File: config.mk
export PLATFORM = ihp-sg13g2
export DESIGN_NAME = rgbled_stream
export DESIGN_NICKNAME = d
export VERILOG_FILES = /design/src/rtl/rgbled_pkg.sv /design/src/rtl/rgbled_bit_tx.sv /design/src/rtl/rgbled_stream.sv
export SDC_FILE = /design/constraint.sdc
export NUM_CORES = 1
export LEC_CHECK = 0
export BUFFER_PORTS_ARGS = -buffer_cell sg13g2_buf_2
export CAP_MARGIN = 20
export CORE_UTILIZATION = 60
export CTS_BUF_LIST = sg13g2_buf_4
export DETAILED_ROUTE_END_ITERATION = 10
export PLACE_DENSITY = 0.83
export SYNTH_ARGS = -nofsm -noshare
export SYNTH_HDL_FRONTEND = slang
export SYNTH_SLANG_ARGS = --single-unit
File: constraint.sdc
create_clock -name clk -period 2.2 [get_ports clk]
set_clock_uncertainty 0.05 [all_clocks]
set_input_delay 0.55 -clock clk [delete_from_list [all_inputs] [get_ports clk]]
set_output_delay 0.55 -clock clk [all_outputs]
set_load 0.02 [all_outputs]
File: src/rtl/rgbled_pkg.sv
// Shared types and default timing for the rgbled_stream serial LED driver.
// Default constants assume a 10 MHz clock (100 ns per cycle).
package rgbled_pkg;

    typedef enum logic [1:0] {
        IDLE   = 2'd0,
        BIT_HI = 2'd1,
        BIT_LO = 2'd2,
        LATCH  = 2'd3
    } rgbled_state_t;

    localparam int unsigned CLK_HZ_DEF   = 10_000_000;
    localparam int unsigned T0H_CYC_DEF  = 4;     // 400 ns
    localparam int unsigned T1H_CYC_DEF  = 8;     // 800 ns
    localparam int unsigned TBIT_CYC_DEF = 13;    // 1.3 us
    localparam int unsigned TRST_CYC_DEF = 3000;  // 300 us

    // Round a duration in ns up to whole clock cycles at clk_hz.
    function automatic int unsigned ns_to_cyc(input int unsigned ns, input int unsigned clk_hz);
        longint unsigned prod;
        prod = longint'(ns) * longint'(clk_hz) + 64'd999_999_999;
        return int'(prod / 64'd1_000_000_000);
    endfunction

endpackage

File: src/rtl/rgbled_bit_tx.sv
// One-bit NRZ encoder: on start drives the line high for T0H/T1H cycles
// (per bit value), then low for the remainder of TBIT cycles. done is
// combinational in the final cycle so a back-to-back start keeps bits
// exactly TBIT cycles apart.
module rgbled_bit_tx #(
    parameter int unsigned T0H_CYC  = 4,
    parameter int unsigned T1H_CYC  = 8,
    parameter int unsigned TBIT_CYC = 13
) (
    input  logic clk,
    input  logic nreset,
    input  logic start,
    input  logic bit_val,
    output logic led,
    output logic hi_last,
    output logic done
);
    localparam int unsigned CW = (TBIT_CYC > 1) ? $clog2(TBIT_CYC) : 1;
    localparam logic [CW-1:0] T0H_L  = CW'(T0H_CYC);
    localparam logic [CW-1:0] T1H_L  = CW'(T1H_CYC);
    localparam logic [CW-1:0] TEND_L = CW'(TBIT_CYC - 1);

    logic          active;
    logic [CW-1:0] cnt;
    logic [CW-1:0] high;

    assign hi_last = active && (cnt == high - CW'(1));
    assign done    = active && (cnt == TEND_L);

    // Cycle counter and registered line level for the bit in flight.
    always_ff @(posedge clk or negedge nreset) begin
        if (!nreset) begin
            active <= 1'b0;
            led    <= 1'b0;
            cnt    <= '0;
            high   <= '0;
        end else if (start) begin
            active <= 1'b1;
            led    <= 1'b1;
            cnt    <= '0;
            high   <= bit_val ? T1H_L : T0H_L;
        end else if (active) begin
            if (hi_last) led <= 1'b0;
            if (done) active <= 1'b0;
            else      cnt    <= cnt + CW'(1);
        end
    end

endmodule

File: src/rtl/rgbled_stream.sv
// WS2812-class LED chain driver. Serialises LED_COUNT*BITS_PER_LED bits,
// LED0 first and MSB first within each LED, then holds the line low for
// the latch time. A strobe while busy is parked in a pending buffer
// (latest wins) and started straight after the latch phase.
// Optional feature macro: RGBLED_BRIGHTNESS_EN adds an 8-bit brightness
// input that scales every 8-bit field as the frame is loaded.
module rgbled_stream
    import rgbled_pkg::*;
#(
    parameter int unsigned LED_COUNT    = 3,
    parameter int unsigned BITS_PER_LED = 24,
    parameter int unsigned T0H_CYC      = T0H_CYC_DEF,
    parameter int unsigned T1H_CYC      = T1H_CYC_DEF,
    parameter int unsigned TBIT_CYC     = TBIT_CYC_DEF,
    parameter int unsigned TRST_CYC     = TRST_CYC_DEF
) (
    input  logic                              clk,
    input  logic                              nreset,
    input  logic [LED_COUNT*BITS_PER_LED-1:0] data,
    input  logic                              data_rdy,
`ifdef RGBLED_BRIGHTNESS_EN
    input  logic [7:0]                        brightness,
`endif
    output logic                              led,
    output logic                              busy,
    output logic                              frame_done
);
    localparam int unsigned FW  = LED_COUNT * BITS_PER_LED;
    localparam int unsigned LIW = (LED_COUNT > 1) ? $clog2(LED_COUNT) : 1;
    localparam int unsigned BIW = $clog2(BITS_PER_LED);
    localparam int unsigned RCW = $clog2(TRST_CYC + 1);

    rgbled_state_t  state;
    logic [FW-2:0]  sr;        // bits still to send after the one in flight
    logic [FW-1:0]  pend_buf;
    logic           pend;
    logic [LIW-1:0] led_idx;
    logic [BIW-1:0] bit_idx;
    logic [RCW-1:0] lcnt;

    logic [FW-1:0]  load_src;
    logic [FW-1:0]  scaled;
    logic [FW-1:0]  ordered;
    logic           last_bit;
    logic           latch_end;
    logic           start_frame;
    logic           tx_start;
    logic           tx_bit;
    logic           tx_hi_last;
    logic           tx_done;

    // A fresh strobe always beats the parked frame.
    assign load_src = data_rdy ? data : pend_buf;

`ifdef RGBLED_BRIGHTNESS_EN
    for (genvar f = 0; f < FW / 8; f++) begin : g_scale
        assign scaled[f*8 +: 8] =
            8'(({8'd0, load_src[f*8 +: 8]} * ({8'd0, brightness} + 16'd1)) >> 8);
    end
`else
    assign scaled = load_src;
`endif

    // Put LED0 at the top so the frame streams out of the MSB end.
    for (genvar i = 0; i < LED_COUNT; i++) begin : g_order
        assign ordered[(LED_COUNT-1-i)*BITS_PER_LED +: BITS_PER_LED] =
            scaled[i*BITS_PER_LED +: BITS_PER_LED];
    end

    assign last_bit    = (led_idx == LIW'(LED_COUNT - 1)) && (bit_idx == '0);
    assign latch_end   = (state == LATCH) && (lcnt == RCW'(TRST_CYC));
    assign start_frame = ((state == IDLE) && data_rdy) || (latch_end && (data_rdy || pend));
    assign tx_start    = start_frame || ((state == BIT_LO) && tx_done && !last_bit);
    assign tx_bit      = start_frame ? ordered[FW-1] : sr[FW-2];

    rgbled_bit_tx #(
        .T0H_CYC  (T0H_CYC),
        .T1H_CYC  (T1H_CYC),
        .TBIT_CYC (TBIT_CYC)
    ) u_bit_tx (
        .clk     (clk),
        .nreset  (nreset),
        .start   (tx_start),
        .bit_val (tx_bit),
        .led     (led),
        .hi_last (tx_hi_last),
        .done    (tx_done)
    );

    // Frame sequencing: bit/LED indices, latch timer, pending buffer, status.
    always_ff @(posedge clk or negedge nreset) begin
        if (!nreset) begin
            state      <= IDLE;
            sr         <= '0;
            pend_buf   <= '0;
            pend       <= 1'b0;
            led_idx    <= '0;
            bit_idx    <= '0;
            lcnt       <= '0;
            busy       <= 1'b0;
            frame_done <= 1'b0;
        end else begin
            frame_done <= 1'b0;
            if (data_rdy && (state != IDLE) && !latch_end) begin
                pend_buf <= data;
                pend     <= 1'b1;
            end
            case (state)
                IDLE: begin
                    if (data_rdy) begin
                        sr      <= ordered[FW-2:0];
                        led_idx <= '0;
                        bit_idx <= BIW'(BITS_PER_LED - 1);
                        busy    <= 1'b1;
                        state   <= BIT_HI;
                    end
                end
                BIT_HI: begin
                    if (tx_hi_last) state <= BIT_LO;
                end
                BIT_LO: begin
                    if (tx_done) begin
                        if (last_bit) begin
                            lcnt  <= '0;
                            state <= LATCH;
                        end else begin
                            sr    <= {sr[FW-3:0], 1'b0};
                            state <= BIT_HI;
                            if (bit_idx == '0) begin
                                bit_idx <= BIW'(BITS_PER_LED - 1);
                                led_idx <= led_idx + LIW'(1);
                            end else begin
                                bit_idx <= bit_idx - BIW'(1);
                            end
                        end
                    end
                end
                LATCH: begin
                    if (latch_end) begin
                        pend <= 1'b0;
                        if (data_rdy || pend) begin
                            sr      <= ordered[FW-2:0];
                            led_idx <= '0;
                            bit_idx <= BIW'(BITS_PER_LED - 1);
                            state   <= BIT_HI;
                        end else begin
                            busy  <= 1'b0;
                            state <= IDLE;
                        end
                    end else begin
                        // frame_done lands in the final latch cycle
                        if (lcnt == RCW'(TRST_CYC - 1)) frame_done <= 1'b1;
                        lcnt <= lcnt + RCW'(1);
                    end
                end
                default: state <= IDLE;
            endcase
        end
    end

endmodule

==> results of run 1 <==
## worst register-to-register path, delay by kind of cell (launching register included)
kind / cells / stage delay [ns]
simple gates: 4 / 0.89
buf+inv: 2 / 0.39
flops: 1 / 0.23
compound gates: 1 / 0.10
## final cells by class
type,count,share of cell area
multi-input cells,515,0.346
inverters,50,0.0159
clock buffers,49,0.0415
flip-flops and latches,175,0.501
repair buffers,195,0.0914
clock inverters,15,0.00477
## layout by cell type (no fill, tap or decap), types with 35 or more instances in the layout
master    netlist  final
buf_4           5     49
inv_1          50     65
mux2_1         87     87
nor2_1         51     51
o21ai_1        80     80
dfrbpq_1      175    175
nor3_1         35     35
a221oi_1       64     64
nand2b_1       67     67
a21oi_1        36     36
buf_2          23     82
buf_1          23    113
## state kept, by name, summed over array words and instances (netlist names)
register	cells
pend_buf	72
u_bit_tx.cnt	4
u_bit_tx.high	2
sr	71
led_idx	2
frame_done	1
busy	1
u_bit_tx.active	1
pend	1
lcnt	12
state	2
u_bit_tx.led	1
bit_idx	5
## per-layer routing
layer	up-vias	part of all wire	global-route usage
Metal5	-	0	0
Metal4	0	0.025	0.00206
Metal3	120	0.44	0.143
Metal2	2995	0.54	0.227
Metal1	3379	-	-
## worst paths after layout
check,start,end,cells after the start
hold / removal,busy,busy,2
setup / recovery,bit_idx[0],sr[19],7
min in group asynchronous,nreset,lcnt[1],2
setup reg to reg,bit_idx[0],sr[19],7
hold reg to reg,busy,busy,2
max in group asynchronous,nreset,sr[64],3
## power breakdown
part | switching (mW) | internal (mW)
registers | 0.332 | 5.53
clock network | 0.773 | 0.835
logic | 0.739 | 0.722
total | 1.84 | 7.09
## kinds of logic (layout without fill, tap and decap cells)
group / count (synthesis) / after routing
mux: 87 / 87
compound gates: 195 / 195
simple gates: 228 / 228
buf+inv: 116 / 309
flops: 175 / 175
xor+xnor: 5 / 5
## metrics by stage
step	area, um2	hold slack, ns	setup WS (ns)	std cells	total power [mW]
3_5_place_dp	16300	0.239	0.222	935	7.34
4_1_cts	17100	0.253	0.436	999	8.94
5_1_grt	17100	0.250	0.243	999	9.33
6_report	17100	0.256	0.401	999	8.93
3_3_place_gp	16300	0.233	0.308	935	7.27
2_1_floorplan	15700	0.216	0.695	806	6.98
==> results.py, run 1 <==
metrics = {
    "status": {
        "outcome": "finished with violations",
        "violations": "max-fanout violations",
    },
    "worst_setup_path": {
        "arrival_ns": 2.00,
        "path_delay_family": "simple AND/OR/NAND/NOR gates",
        "start_kind": "flip-flop",
        "max_stage_delay_ns": 0.32,
        "path_cells": "nor4_2 -> nand3b_1 -> nand2_1 -> buf_1 -> buf_1 -> nor2_1 -> a221oi_1",
        "cp_slowest_cell": "nand3b_1",
        "crit_buf_inv": 2,
        "ff2ff_setup_slack_ns": 0.40,
        "cp_max_fo": 8,
        "crit_type": "reg -> reg",
        "crit_required_ns": 2.40,
        "cp_common_cell": "buf_1",
        "end_kind": "flip-flop",
    },
    "global_route": {
        "antenna_found_initial": 0,
        "grt-ovfl-total": 0,
        "grt_max_degree": 17,
        "grt_pass1_vias": 6843,
        "grt_pass1_wl_mm": 42.1,
        "grt.total_usage": 0.0907,
    },
    "finish": {
        "fill_cells": 1159,
        "layout-drive-gt1-share": 0.144,
        "diodes": 0,
        "seq_area_um2": 8570,
        "final_nets": 1061,
        "final_core_util": 0.669,
        "syn2layout_area_growth_pct": 8.77,
        "multi_input_area_um2": 5920,
    },
    "routing": {
        "drc": 0,
        "totalWireLength_mm": 26.1,
        "wl_metal4_um": 648,
        "viasPerCell": 6.50,
        "drtPass1Iterations": 5,
        "drt-metal2-wl_mm": 14.0,
        "route.metal3.wl_mm": 11.5,
        "ant_nets": 0,
        "drtIter0Drc": 298,
        "wl_per_cell_um": 26.1,
        "via_count": 6494,
    },
    "clock_tree": {
        "cts_inserted_buffers": 49,
        "cts_setup_buffers": 0,
        "cts_tree": "built",
        "hold_buffers": 0,
        "post_cts_resized": 0,
        "clock_sinks": 175,
        "clock_latency_ns": 0.40,
        "root_buffer": "buf_4",
        "clockBufferDepth": 3,
        "cts_max_level": 5,
        "cts.clk_slew.worst_paths_ns": 0.04,
    },
    "sta": {
        "finalSetupViolations": 0,
        "finalCritPeriodShare": 0.818,
        "report.final.slew_viol_count": 0,
        "max_freq_mhz": 556,
        "drv_fanout": 1,
        "hold_viol": 0,
        "setup_tns_ns": 0,
        "slew_headroom": 0.891,
        "worst_pin_slew_ns": 0.272,
        "rsz0062_at_grt": "false",
        "finalCriticalPeriod_ns": 1.80,
    },
    "power_and_ir_drop": {
        "p_leak_nw": 642,
        "vdd_drop_max_mv": 4.81,
        "powerDensity_nw_per_um2": 522,
    },
    "synth": {
        "synth-xor-area-share": 0.00461,
        "synth_comb_area_leader": "compound AO/OA/AOI/OAI gates",
        "synth-compound-area-share": 0.138,
        "synth_cell_types": 36,
        "synth_top_area_share": 0.545,
        "yosysWarnings": 1,
        "synth_cells": 806,
        "yosys.area_share.simple": 0.133,
        "synth_top_cell_by_area": "dfrbpq_1",
        "ys_seq_elements": 175,
        "synth_commonest_cells": "175 x dfrbpq_1, 87 x mux2_1, 80 x o21ai_1",
        "synthTopCellsByArea": "dfrbpq_1 54%, mux2_1 10%, a221oi_1 5.9%",
        "synth_area_um2": 15700,
        "ys_seq_area_frac": 0.545,
        "synthFlopType": "dfrbpq_1",
        "synth.most_common_cell": "dfrbpq_1",
        "synthMuxAreaShare": 0.100,
        "syn_nets": 881,
        "avgSynthCellArea_um2": 19.5,
    },
    "floorplan": {
        "taps": 0,
        "coreArea_um2": 25600,
        "io-pin-count": 78,
        "fp.dieH_um": 197,
        "dieArea_um2": 38800,
        "dieWidth_um": 197,
        "rows": 42,
        "initial_utilization": 0.615,
    },
    "flow_run": {
        "max-cap-violations": 0,
    },
    "placed_design": {
        "io_buffer_count": 77,
        "globalplace.congestion": 0.515,
        "post-dp-hpwl_mm": 19.3,
    },
    "worst_hold_path": {
        "min_path_type": "reg -> reg",
    },
}
(Power assumes the default switching activity.)
==> run 2, diff against run 1 <==
Settings changed: CORE_UTILIZATION 60 to 55, PLACE_DENSITY 0.83 to 0.8.
Clock period 2.2 ns to 1.6 ns, I/O delays scaled along.
==> run 2 against run 1 <==
Compared with the run above:
- the flow still finishes with violations (max-fanout violations)
- wire length grew 1.4%
- power rose by 38%
- sequential share of layout area fell by 1.0 points
- final cell count increased by 3.1%
- highest routed layer is now Metal5
==> results.py, run 2 (synthesis results as in run 1) <==
metrics = {
    "finish": {
        "fill_cells": 1386,
        "final_nets": 1092,
        "multi_input_area_um2": 5920,
        "diodes": 0,
        "reg.largest.list": "pend_buf x72, sr x71, lcnt x12",
        "largest_register": "pend_buf",
        "largest_reg_flops": 72,
        "mostFrequentLayoutCell": "dfrbpq_1",
        "seq_area_um2": 8570,
        "syn2layout_area_growth_pct": 11.0,
        "layout-drive-gt1-share": 0.166,
        "layout_common_cells": "175 x dfrbpq_1, 118 x buf_1, 100 x buf_2",
    },
    "sta": {
        "slew_headroom": 0.906,
        "max_freq_mhz": 663,
        "report.final.slew_viol_count": 0,
        "drv_fanout": 1,
        "whs_ns": 0.148,
        "worst_pin_slew_ns": 0.236,
        "finalCritPeriodShare": 0.943,
        "finalSetupViolations": 0,
        "hold_viol": 0,
        "finalCriticalPeriod_ns": 1.51,
    },
    "global_route": {
        "grt_max_degree": 17,
        "antenna_found_initial": 0,
        "grt-ovfl-total": 0,
        "grt.total_usage": 0.0856,
        "grt_pass1_vias": 6949,
        "grt_pass1_wl_mm": 42.5,
    },
    "worst_setup_path": {
        "cp_common_cell": "buf_1",
        "crit_cells": 8,
        "start_kind": "flip-flop",
        "crit_required_ns": 1.80,
        "cp_slowest_cell": "nor4_2",
        "path_cells": "nand4_1 -> nor4_2 -> buf_1 -> a21o_2 -> buf_2 -> buf_1 -> nor3_1 -> a221oi_1",
        "arrival_ns": 1.71,
        "crit_buf_inv": 3,
        "ff2ff_setup_slack_ns": 0.09,
        "cp-endpoint": "sr[8]",
        "reg2reg_depth": 8,
        "path_delay_family": "simple AND/OR/NAND/NOR gates",
        "end_kind": "flip-flop",
        "r2r_start": "lcnt[8]",
        "startpoint": "lcnt[8]",
        "cp_max_fo": 8,
        "timing.rr.end": "sr[8]",
        "crit_type": "reg -> reg",
        "max_stage_delay_ns": 0.23,
    },
    "worst_hold_path": {
        "min_path_type": "in -> reg",
        "hp-start": "data[64]",
    },
    "clock_tree": {
        "cts_inserted_buffers": 49,
        "root_buffer": "buf_4",
        "cts_max_level": 5,
        "clockBufferDepth": 3,
        "clock_latency_ns": 0.40,
        "cts_tree": "built",
        "clock_sinks": 175,
        "cts.clk_slew.worst_paths_ns": 0.05,
    },
    "floorplan": {
        "dieWidth_um": 204,
        "coreArea_um2": 28000,
        "io-pin-count": 78,
        "rows": 44,
        "taps": 0,
        "initial_utilization": 0.562,
        "fp.dieH_um": 204,
        "dieArea_um2": 41700,
    },
    "status": {
        "outcome": "finished with violations",
        "violations": "max-fanout violations",
    },
    "routing": {
        "drtIter0Drc": 389,
        "via_count": 6647,
        "totalWireLength_mm": 26.4,
        "viasPerCell": 6.45,
        "wl_per_cell_um": 25.6,
        "ant_nets": 0,
        "drtPass1Iterations": 5,
        "drc": 0,
    },
    "placed_design": {
        "io_buffer_count": 77,
        "globalplace.congestion": 0.495,
        "post-dp-hpwl_mm": 19.8,
    },
    "power_and_ir_drop": {
        "powerDensity_nw_per_um2": 705,
        "p_total_mw": 12.3,
        "p_leak_nw": 768,
        "vdd_drop_max_mv": 5.73,
    },
    "flow_run": {
        "max-cap-violations": 0,
    },
}
run 2: how the worst min path moves through the flow:
| stage | endpoint | slack (ns) | depth (start not counted) |
|---|---|---|---|
| after floorplan | frame_done | 0.22 | 1 |
| after global placement | sr[0] | 0.23 | 2 |
| after detailed placement | sr[0] | 0.24 | 2 |
| after CTS | pend_buf[68] | 0.12 | 2 |
| after global routing | pend_buf[70] | 0.09 | 2 |
| final | pend_buf[64] | 0.15 | 2 |
run 2: layout make-up:
type / instances / share of cell area
repair buffers: 226 / 0.109
clock inverters: 15 / 0.00467
clock buffers: 49 / 0.0407
flip-flops and latches: 175 / 0.491
inverters: 50 / 0.0156
multi-input cells: 515 / 0.339
run 2: stage by stage:
| step | cells | TNS, ns | setup WS, ns | instance area [um2] | util |
|---|---|---|---|---|---|
| after global placement | 960 | 0 | 0.0697 | 16600 | 0.593 |
| after floorplan | 806 | 0 | 0.245 | 15700 | - |
| after CTS | 1024 | 0 | 0.0606 | 17400 | 0.621 |
| after detailed placement | 960 | 0 | 0.0376 | 16600 | 0.593 |
| after global routing | 1030 | -0.162 | -0.0299 | 17500 | 0.623 |
| final | 1030 | 0 | 0.0915 | 17500 | 0.623 |
run 2: power by group:
part           switching (mW)  internal, mW  total, mW
Sequential              0.433          7.60       8.04
Clock                    1.07          1.15       2.22
Combinational            1.03          1.03       2.06
run 2: routing by layer:
metal	up-vias	part of all wire	routed length, um	GRT usage
Metal1	3453	-	-	-
Metal2	3020	0.52	13800	0.213
Metal3	166	0.44	11700	0.136
Metal4	8	0.033	871	0.00139
Metal5	-	0.00098	26	0
run 2: what timing repair did:
item | CTS | global route
resized for setup | 0 | 4
setup endpoints to repair | 0 | 51
hold buffers | 0 | 0
setup buffers | 0 | 6
==> run 3, diff against run 2 <==
Settings changed: BUFFER_PORTS_ARGS -buffer_cell sg13g2_buf_2 to unset, CORE_UTILIZATION 55 to 57, DONT_BUFFER_PORTS set to 1, PLACE_DENSITY 0.8 to 0.79.
==> run 3 against run 2 <==
Compared with the run above:
- final area fell by 6.5%
- critical path depth fell by 3
- combinational power fell by 10%
- clock power barely moved
- sequential share of layout area rose by 3.4 points
- global-route usage rose by 0.21 points
- the flow still finishes with violations (max-fanout violations)
- first-iteration DRC count rose by 15%
- sequential cell count did not move
- highest routed layer is now Metal4
==> results.py, run 3 (synthesis results as in run 1) <==
metrics = {
    "floorplan": {
        "initial_utilization": 0.585,
        "dieArea_um2": 40500,
        "coreArea_um2": 26900,
        "taps": 0,
        "dieWidth_um": 201,
        "io-pin-count": 78,
        "rows": 43,
        "fp.dieH_um": 201,
    },
    "global_route": {
        "grt_pass1_vias": 6399,
        "grt_max_degree": 176,
        "grt-ovfl-total": 0,
        "grt_pass1_wl_mm": 41.8,
        "grt.total_usage": 0.0878,
        "antenna_found_initial": 0,
    },
    "sta": {
        "report.final.slew_viol_count": 0,
        "finalCriticalPeriod_ns": 1.51,
        "hold_viol": 0,
        "worst_pin_slew_ns": 0.288,
        "drv_fanout": 1,
        "rsz0062_at_grt": "false",
        "whs_ns": 0.0738,
        "setup_tns_ns": 0,
        "finalCritPeriodShare": 0.945,
        "finalSetupViolations": 0,
        "max_freq_mhz": 662,
        "slew_headroom": 0.885,
    },
    "clock_tree": {
        "clock_latency_ns": 0.40,
        "root_buffer": "buf_4",
        "clock_sinks": 175,
        "clockBufferDepth": 3,
        "cts_tree": "built",
        "cts_inserted_buffers": 49,
        "cts_max_level": 5,
        "cts.clk_slew.worst_paths_ns": 0.05,
        "hold_buffers": 0,
    },
    "routing": {
        "drtIter0Drc": 447,
        "via_count": 6265,
        "viasPerCell": 7.10,
        "drt-metal2-wl_mm": 14.4,
        "route.metal3.wl_mm": 11.0,
        "drc": 0,
        "wl_per_cell_um": 29.7,
        "wl_metal4_um": 804,
        "ant_nets": 0,
        "totalWireLength_mm": 26.2,
        "drtPass1Iterations": 4,
    },
    "finish": {
        "mostFrequentLayoutCell": "dfrbpq_1",
        "reg.largest.list": "pend_buf x72, sr x71, lcnt x12",
        "layout_common_cells": "174 x dfrbpq_1, 87 x mux2_1, 80 x o21ai_1",
        "layout.cells.non_filler": 883,
        "final_nets": 945,
        "final_core_util": 0.607,
        "fill_cells": 1304,
        "largest_reg_flops": 72,
        "syn2layout_area_growth_pct": 3.77,
        "layout-drive-gt1-share": 0.0985,
        "largest_register": "pend_buf",
        "diodes": 0,
    },
    "worst_setup_path": {
        "ff2ff_setup_slack_ns": 0.09,
        "cp_max_fo": 8,
        "end_kind": "flip-flop",
        "cp_slowest_cell": "and3_1",
        "max_stage_delay_ns": 0.27,
        "path_cells": "or4_1 -> nor4_1 -> a21o_1 -> and3_1 -> a21oi_1",
        "crit_type": "reg -> reg",
        "crit_required_ns": 1.81,
        "start_kind": "flip-flop",
        "arrival_ns": 1.72,
    },
    "flow_run": {
        "max-cap-violations": 0,
    },
    "placed_design": {
        "dp.cells": 815,
        "globalplace.congestion": 0.497,
        "io_buffer_count": 0,
        "post-dp-hpwl_mm": 18.6,
    },
    "worst_hold_path": {
        "min_path_type": "in -> async",
    },
    "status": {
        "outcome": "finished with violations",
        "violations": "max-fanout violations",
    },
    "power_and_ir_drop": {
        "p_leak_nw": 765,
        "powerDensity_nw_per_um2": 746,
        "vdd_drop_max_mv": 9.60,
        "p_total_mw": 12.2,
    },
}
-- run 3: cell count changes in the layout (fill, tap and decap cells not counted), sizes merged --
| cell | change |
|---|---|
| buf | -147 |
-- run 3: critical path, delay by kind of cell (launching register included) --
| kind | cells | cell delay (ns) |
|---|---|---|
| simple gates | 3 | 0.75 |
| compound gates | 2 | 0.34 |
| flops | 1 | 0.24 |
-- run 3: per-layer routing --
metal / share of wire / vias to the layer above / track usage
Metal5: 0 / - / 0
Metal4: 0.031 / 0 / 0.00265
Metal3: 0.42 / 157 / 0.131
Metal2: 0.55 / 2955 / 0.228
Metal1: - / 3153 / -
-- run 3: final timing paths --
check,cells after the start,end,from
max,5,lcnt[10],bit_idx[0]
max reg2reg,5,lcnt[10],bit_idx[0]
min,0,pend_buf[37],nreset
min reg2reg,2,sr[4],sr[3]
max in group asynchronous,0,lcnt[9],nreset
min in group clk,1,pend_buf[31],data[31]
-- run 3: through the flow --
step / setup WS [ns] / instance area, um2
floorplan: 0.245 / 15700
global placement: 0.0775 / 15500
detailed placement: 0.0367 / 15500
CTS: 0.0646 / 16300
global route: 0.00712 / 16300
finish: 0.0887 / 16300
-- run 3: power breakdown --
part	internal [mW]	total (mW)	switching, mW
combinational	0.950	1.85	0.895
clock	1.15	2.24	1.09
sequential	7.60	8.09	0.489
total	9.70	12.2	2.48
-- run 3: area by class of cell --
type / count / area (um2) / share of cell area
Sequential cell: 175 / 8570 / 0.525
Clock buffer: 49 / 711 / 0.0436
Multi-Input combinational cell: 515 / 5920 / 0.362
Clock inverter: 15 / 81.6 / 0.00500
Inverter: 50 / 272 / 0.0167
Timing Repair Buffer: 79 / 775 / 0.0474
-- run 3: what timing repair did --
| item | 4_1_cts | 5_1_grt |
|---|---|---|
| endpoints found under the hold margin | 0 | 0 |
| setup buffers | 0 | 4 |
| resized for setup | 0 | 7 |
| setup endpoints to repair | 0 | 37 |
